## src/rtl/regread_stage.sv

```systemverilog
// Operand read stage: scoreboarded RAW stall, 1-cycle accept-to-read_valid, no execute back-pressure.
// Define REGREAD_WB_BYPASS_EN to forward same-cycle writebacks to decode and release their hazard early.
module regread_stage #(
  parameter int DATA_W    = 32,
  parameter int REG_COUNT = 32,
  localparam int AW       = $clog2(REG_COUNT)
) (
  input  logic              clk,
  input  logic              reset,
  input  logic              flush,
  input  logic              decode_valid,
  output logic              decode_ready,
  input  logic [AW-1:0]     decode_rs1,
  input  logic [AW-1:0]     decode_rs2,
  input  logic [AW-1:0]     decode_rd,
  input  logic              decode_uses_rs1,
  input  logic              decode_uses_rs2,
  input  logic              decode_writes_rd,
  input  logic [6:0]        decode_opcode,
  input  logic [2:0]        decode_funct3,
  input  logic [6:0]        decode_funct7,
  input  logic [31:0]       decode_imm,
  input  logic [31:0]       decode_pc,
  output logic              read_valid,
  output logic [DATA_W-1:0] read_rs1_val,
  output logic [DATA_W-1:0] read_rs2_val,
  output logic [AW-1:0]     read_rd,
  output logic [6:0]        read_opcode,
  output logic [2:0]        read_funct3,
  output logic [6:0]        read_funct7,
  output logic [31:0]       read_imm,
  output logic [31:0]       read_pc,
  input  logic              wb_valid,
  input  logic [AW-1:0]     wb_rd,
  input  logic [DATA_W-1:0] wb_val
);

  typedef struct packed {
    logic [6:0]  opcode;
    logic [2:0]  funct3;
    logic [6:0]  funct7;
    logic [31:0] imm;
    logic [31:0] pc;
  } pass_t;

  logic [DATA_W-1:0]    rf [REG_COUNT];
  logic [REG_COUNT-1:0] pending;
  logic [REG_COUNT-1:0] pend_eff;
  logic [REG_COUNT-1:0] wb_hit;
  logic [REG_COUNT-1:0] set_mask;
  logic                 hazard;
  logic                 accept;
  logic [DATA_W-1:0]    rs1_val;
  logic [DATA_W-1:0]    rs2_val;
  pass_t                pass_d;
  pass_t                pass_q;

  always_comb begin
    wb_hit = '0;
    if (wb_valid) wb_hit[wb_rd] = 1'b1;
  end

`ifdef REGREAD_WB_BYPASS_EN
  assign pend_eff = pending & ~wb_hit;
`else
  assign pend_eff = pending;
`endif

  assign hazard       = (decode_uses_rs1 & pend_eff[decode_rs1]) |
                        (decode_uses_rs2 & pend_eff[decode_rs2]);
  assign decode_ready = ~hazard & ~flush;
  assign accept       = decode_valid & decode_ready;

  always_comb begin
    set_mask = '0;
    if (accept && decode_writes_rd) set_mask[decode_rd] = 1'b1;
    set_mask[0] = 1'b0;
  end

  always_comb begin
    rs1_val = (decode_rs1 == '0) ? '0 : rf[decode_rs1];
    rs2_val = (decode_rs2 == '0) ? '0 : rf[decode_rs2];
`ifdef REGREAD_WB_BYPASS_EN
    if (wb_valid && wb_rd != '0 && wb_rd == decode_rs1) rs1_val = wb_val;
    if (wb_valid && wb_rd != '0 && wb_rd == decode_rs2) rs2_val = wb_val;
`endif
  end

  assign pass_d = '{opcode: decode_opcode, funct3: decode_funct3, funct7: decode_funct7,
                    imm: decode_imm, pc: decode_pc};

  always_ff @(posedge clk or negedge reset) begin
    if (!reset) begin
      for (int i = 0; i < REG_COUNT; i++) rf[i] <= '0;
    end else if (wb_valid && wb_rd != '0) begin
      rf[wb_rd] <= wb_val;
    end
  end

  // Set is applied after clear so a new producer keeps ownership on a same-edge collision.
  always_ff @(posedge clk or negedge reset) begin
    if (!reset)     pending <= '0;
    else if (flush) pending <= '0;
    else            pending <= (pending & ~wb_hit) | set_mask;
  end

  always_ff @(posedge clk or negedge reset) begin
    if (!reset) begin
      read_valid   <= 1'b0;
      read_rs1_val <= '0;
      read_rs2_val <= '0;
      read_rd      <= '0;
      pass_q       <= '0;
    end else begin
      read_valid <= accept;
      if (accept) begin
        read_rs1_val <= rs1_val;
        read_rs2_val <= rs2_val;
        read_rd      <= decode_rd;
        pass_q       <= pass_d;
      end
    end
  end

  assign read_opcode = pass_q.opcode;
  assign read_funct3 = pass_q.funct3;
  assign read_funct7 = pass_q.funct7;
  assign read_imm    = pass_q.imm;
  assign read_pc     = pass_q.pc;

endmodule

```

## config.mk

```make
export PLATFORM = asap7
export DESIGN_NAME = regread_stage
export DESIGN_NICKNAME = d
export VERILOG_FILES = /design/src/rtl/regread_stage.sv
export SDC_FILE = /design/constraint.sdc
export NUM_CORES = 2
export LEC_CHECK = 0
export BUFFER_PORTS_ARGS = -buffer_cell BUFx2_ASAP7_75t_R
export CAP_MARGIN = 20
export CORE_MARGIN = 1
export CORE_UTILIZATION = 60
export CORNER = BC
export CTS_CLUSTER_SIZE = 10
export DETAILED_ROUTE_END_ITERATION = 10
export PLACE_DENSITY = 0.88
export SYNTH_ARGS = -nofsm -noshare
export SYNTH_HDL_FRONTEND = slang
export SYNTH_SLANG_ARGS = --single-unit
```

## constraint.sdc

```tcl
# times in ps, capacitances in fF
create_clock -name clk -period 290 [get_ports clk]
set_input_delay 43.5 -clock clk [delete_from_list [all_inputs] [get_ports clk]]
set_output_delay 43.5 -clock clk [all_outputs]
set_load 5 [all_outputs]
```

==> results.ini <==
[die]
core_um2 = 1720
die_x_um = 43.6
io_pins = 293
die_h_um = 43.6
start_util_pct = 60.5
die_area_um2 = 1900
rows = 153

[outcome]
status = finished with violations
failed_checks = setup timing

[placement]
numPortBuffers = 292
place_hpwl_um = 21100
dp_cells = 9404
placed_cell_area_um2 = 1110
gp_congestion = 0.644

[synthesis]
syn_area_per_cell_um2 = 0.131
syn_area_um2 = 1040
ys_seq_area_share_pct = 42.8
synth_top_area_share_pct = 42.8
synth_warnings = 1
synth_ff_type = DFFASRHQNx1
synth.most_common_cell = AO21x1
yosys.area.top_type = DFFASRHQNx1
ys_ff_latch = 1175
synthDistinctLibCells = 36
async_flop_share_pct = 100
ys_top_cells_by_area = DFFASRHQNx1, AO21x1, OA211x2, NAND2x1, NOR2x1
netlist_instances = 7945
yosys-top-cells-count = AO21x1, DFFASRHQNx1, OA211x2, NAND2x1, NOR2x1

[timing]
fin_crit_ps = 323
setup_viol = 80
finalMaxSlewViolations = 0
max-slew-margin-rel_pct = 30.5
finalCritPeriodShare_pct = 112
hold_viol = 0
tightest_slew_ps = 223
fmax_mhz = 3090
rsz0062_at_grt = yes
setup_ws_ps = -33.4
skew_ps = 13.2

[cts]
cts_made_buffers = 135
htreeDepth = 4
cts_buffer_depth = 3
clk_pin_slew_ps = 9
root_buffer = BUFx8
cts_tree = done
cts.sinks = 1175
clk_latency_ps = 99

[critical_path]
cp.arrival_ps = 280
critPathLaunchType = flop
r2r_start = pend_eff[31]
reg2reg_to = read_pc[11]
endpoint_kind = output port
worstRegToRegCells = 12
required_ps = 247
criticalPathCategory = reg2out
path_max_fanout = 3
r2r_slack_ps = -18

[final_layout]
nets = 9744
drive_above_1_share_pct = 26.2
area_growth_pct = 14.3
layout.cells.non_filler = 10000
diodes = 0
final_cell_area_um2 = 1190

[detailed_routing]
m2Wirelength_um = 7600
vias = 90700
first_pass_iters = 7
dr_wl_m4_um = 8950
viasPerCell = 9.07
drt_iter0_drc = 3667
wirelength_um = 34700
antenna_left = 0
drc_errors = 0
routedWlPerCell_um = 3.47
route.m3.wl_um = 16100

[job]
cap_viol_max_count = 0

[min_path]
min_path_cells = 6
hold_path_class = in2reg
worstHoldEndpoint = read_imm[24]
hp-start = decode_imm[24]

[power_and_ir_drop]
p_total_mw = 22.3
peakVddDrop_mv = 8.55
p_per_area_nw_per_um2 = 18800
power.leakage_nw = 616

[grt]
grt_pass1_vias = 77100
grt_max_degree = 71
grt-ovfl-total = 0
grt_pass1_wl_um = 48900
grt_usage_pct = 21.1

[flip-flops by register name (all words and copies together) (netlist names)]
signal / flops
pend_eff: 32
read_funct3: 3
read_funct7: 7
read_imm: 32
read_opcode: 7
read_pc: 32
read_rd: 5
read_rs1_val: 32
read_rs2_val: 32
read_valid: 1
rf: 992
[kinds of logic (layout without fill, tap and decap cells)]
kind of cell | Yosys count | after routing | share of synthesized area (%)
buffers and inverters | 1549 | 2047 | 9.22
AND/OR/NAND/NOR | 2568 | 2568 | 21.7
AO/OA/AOI/OAI | 2652 | 2652 | 26.2
other | 1 | 1175 | 0.00421
flip-flops | 1175 | 1175 | 42.8
[routing by layer]
layer	global-route usage, %	up-vias	share of wire (%)
M4	11.6	1751	26
M7	0.0957	-	0.066
M1	-	29100	-
M6	0.342	16	0.50
M3	41.6	13100	47
M5	6.42	142	5.2
M2	44.4	46500	22
[power by group]
group / switching [mW] / leakage [nW] / internal (mW)
logic: 3.43 / 431 / 3.29
registers: 1.29 / 137 / 7.19
clock network: 2.80 / 47.0 / 4.32
total: 7.51 / 616 / 14.8
[worst max-delay path by stage]
stage,end,start
after floorplan,pend_eff[15],decode_rs1[1]
after global placement,read_rs2_val[6],decode_rs2[1]
after detailed placement,read_rs1_val[5],decode_rs1[1]
after CTS,decode_ready,pend_eff[23]
after global routing,decode_ready,pend_eff[31]
final,decode_ready,pend_eff[31]
[cell usage in the layout, fill, tap and decap left out, types with 69 or more instances in the layout]
cell and count:
AND3x1 462, OAI21x1 81, DFFASRHQNx1 1175, AO21x1 1321, BUFx2 727, NAND2x1 912, BUFx3 240, BUFx16f 135
AND2x2 69, OR3x1 239, NOR2x1 797, INVx1 737, BUFx6f 180, OA211x2 917, OA21x2 168, TIEHIx1 1175
[worst max-delay path: stages, from the launching register on]
cell         delay [ps]
DFFASRHQNx1          52
NAND2x1              10
OA211x2              30
OAI21x1              10
AND5x1               29
OA33x2               23
BUFx6f               14
BUFx6f               13
[layout make-up]
cell class	count	area (µm²)
clock inverters	15	4.34
clock buffers	136	43.5
inverters	742	32.6
multi-input cells	5220	499
well taps	383	11.2
repair buffers	1154	102
flip-flops and latches	1175	445
fillers	7138	529
tie cells	1175	51.4
[per-stage QoR]
step	hold WS (ps)	worst slack [ps]	utilization (%)	TNS [ps]
final	5.95	-33.4	69.2	-582
after global routing	1.38	-41.7	69.2	-657
after CTS	0.247	-32.5	69.2	-32.5
after detailed placement	39.8	-8.21	64.5	-26.4
after global placement	39.5	-5.46	64.5	-27.1
after floorplan	26.6	38.8	-	0
[repair_timing]
action / CTS / global route
pin swaps: 5 / 0
resized for setup: 3 / 7
hold buffers: 442 / 0
hold endpoints to repair: 1082 / 0
endpoints found under the setup margin: 1 / 76
setup buffers: 2 / 1
gates cloned: 0 / 0
No activity file was read; power rests on OpenSTA's default activity.
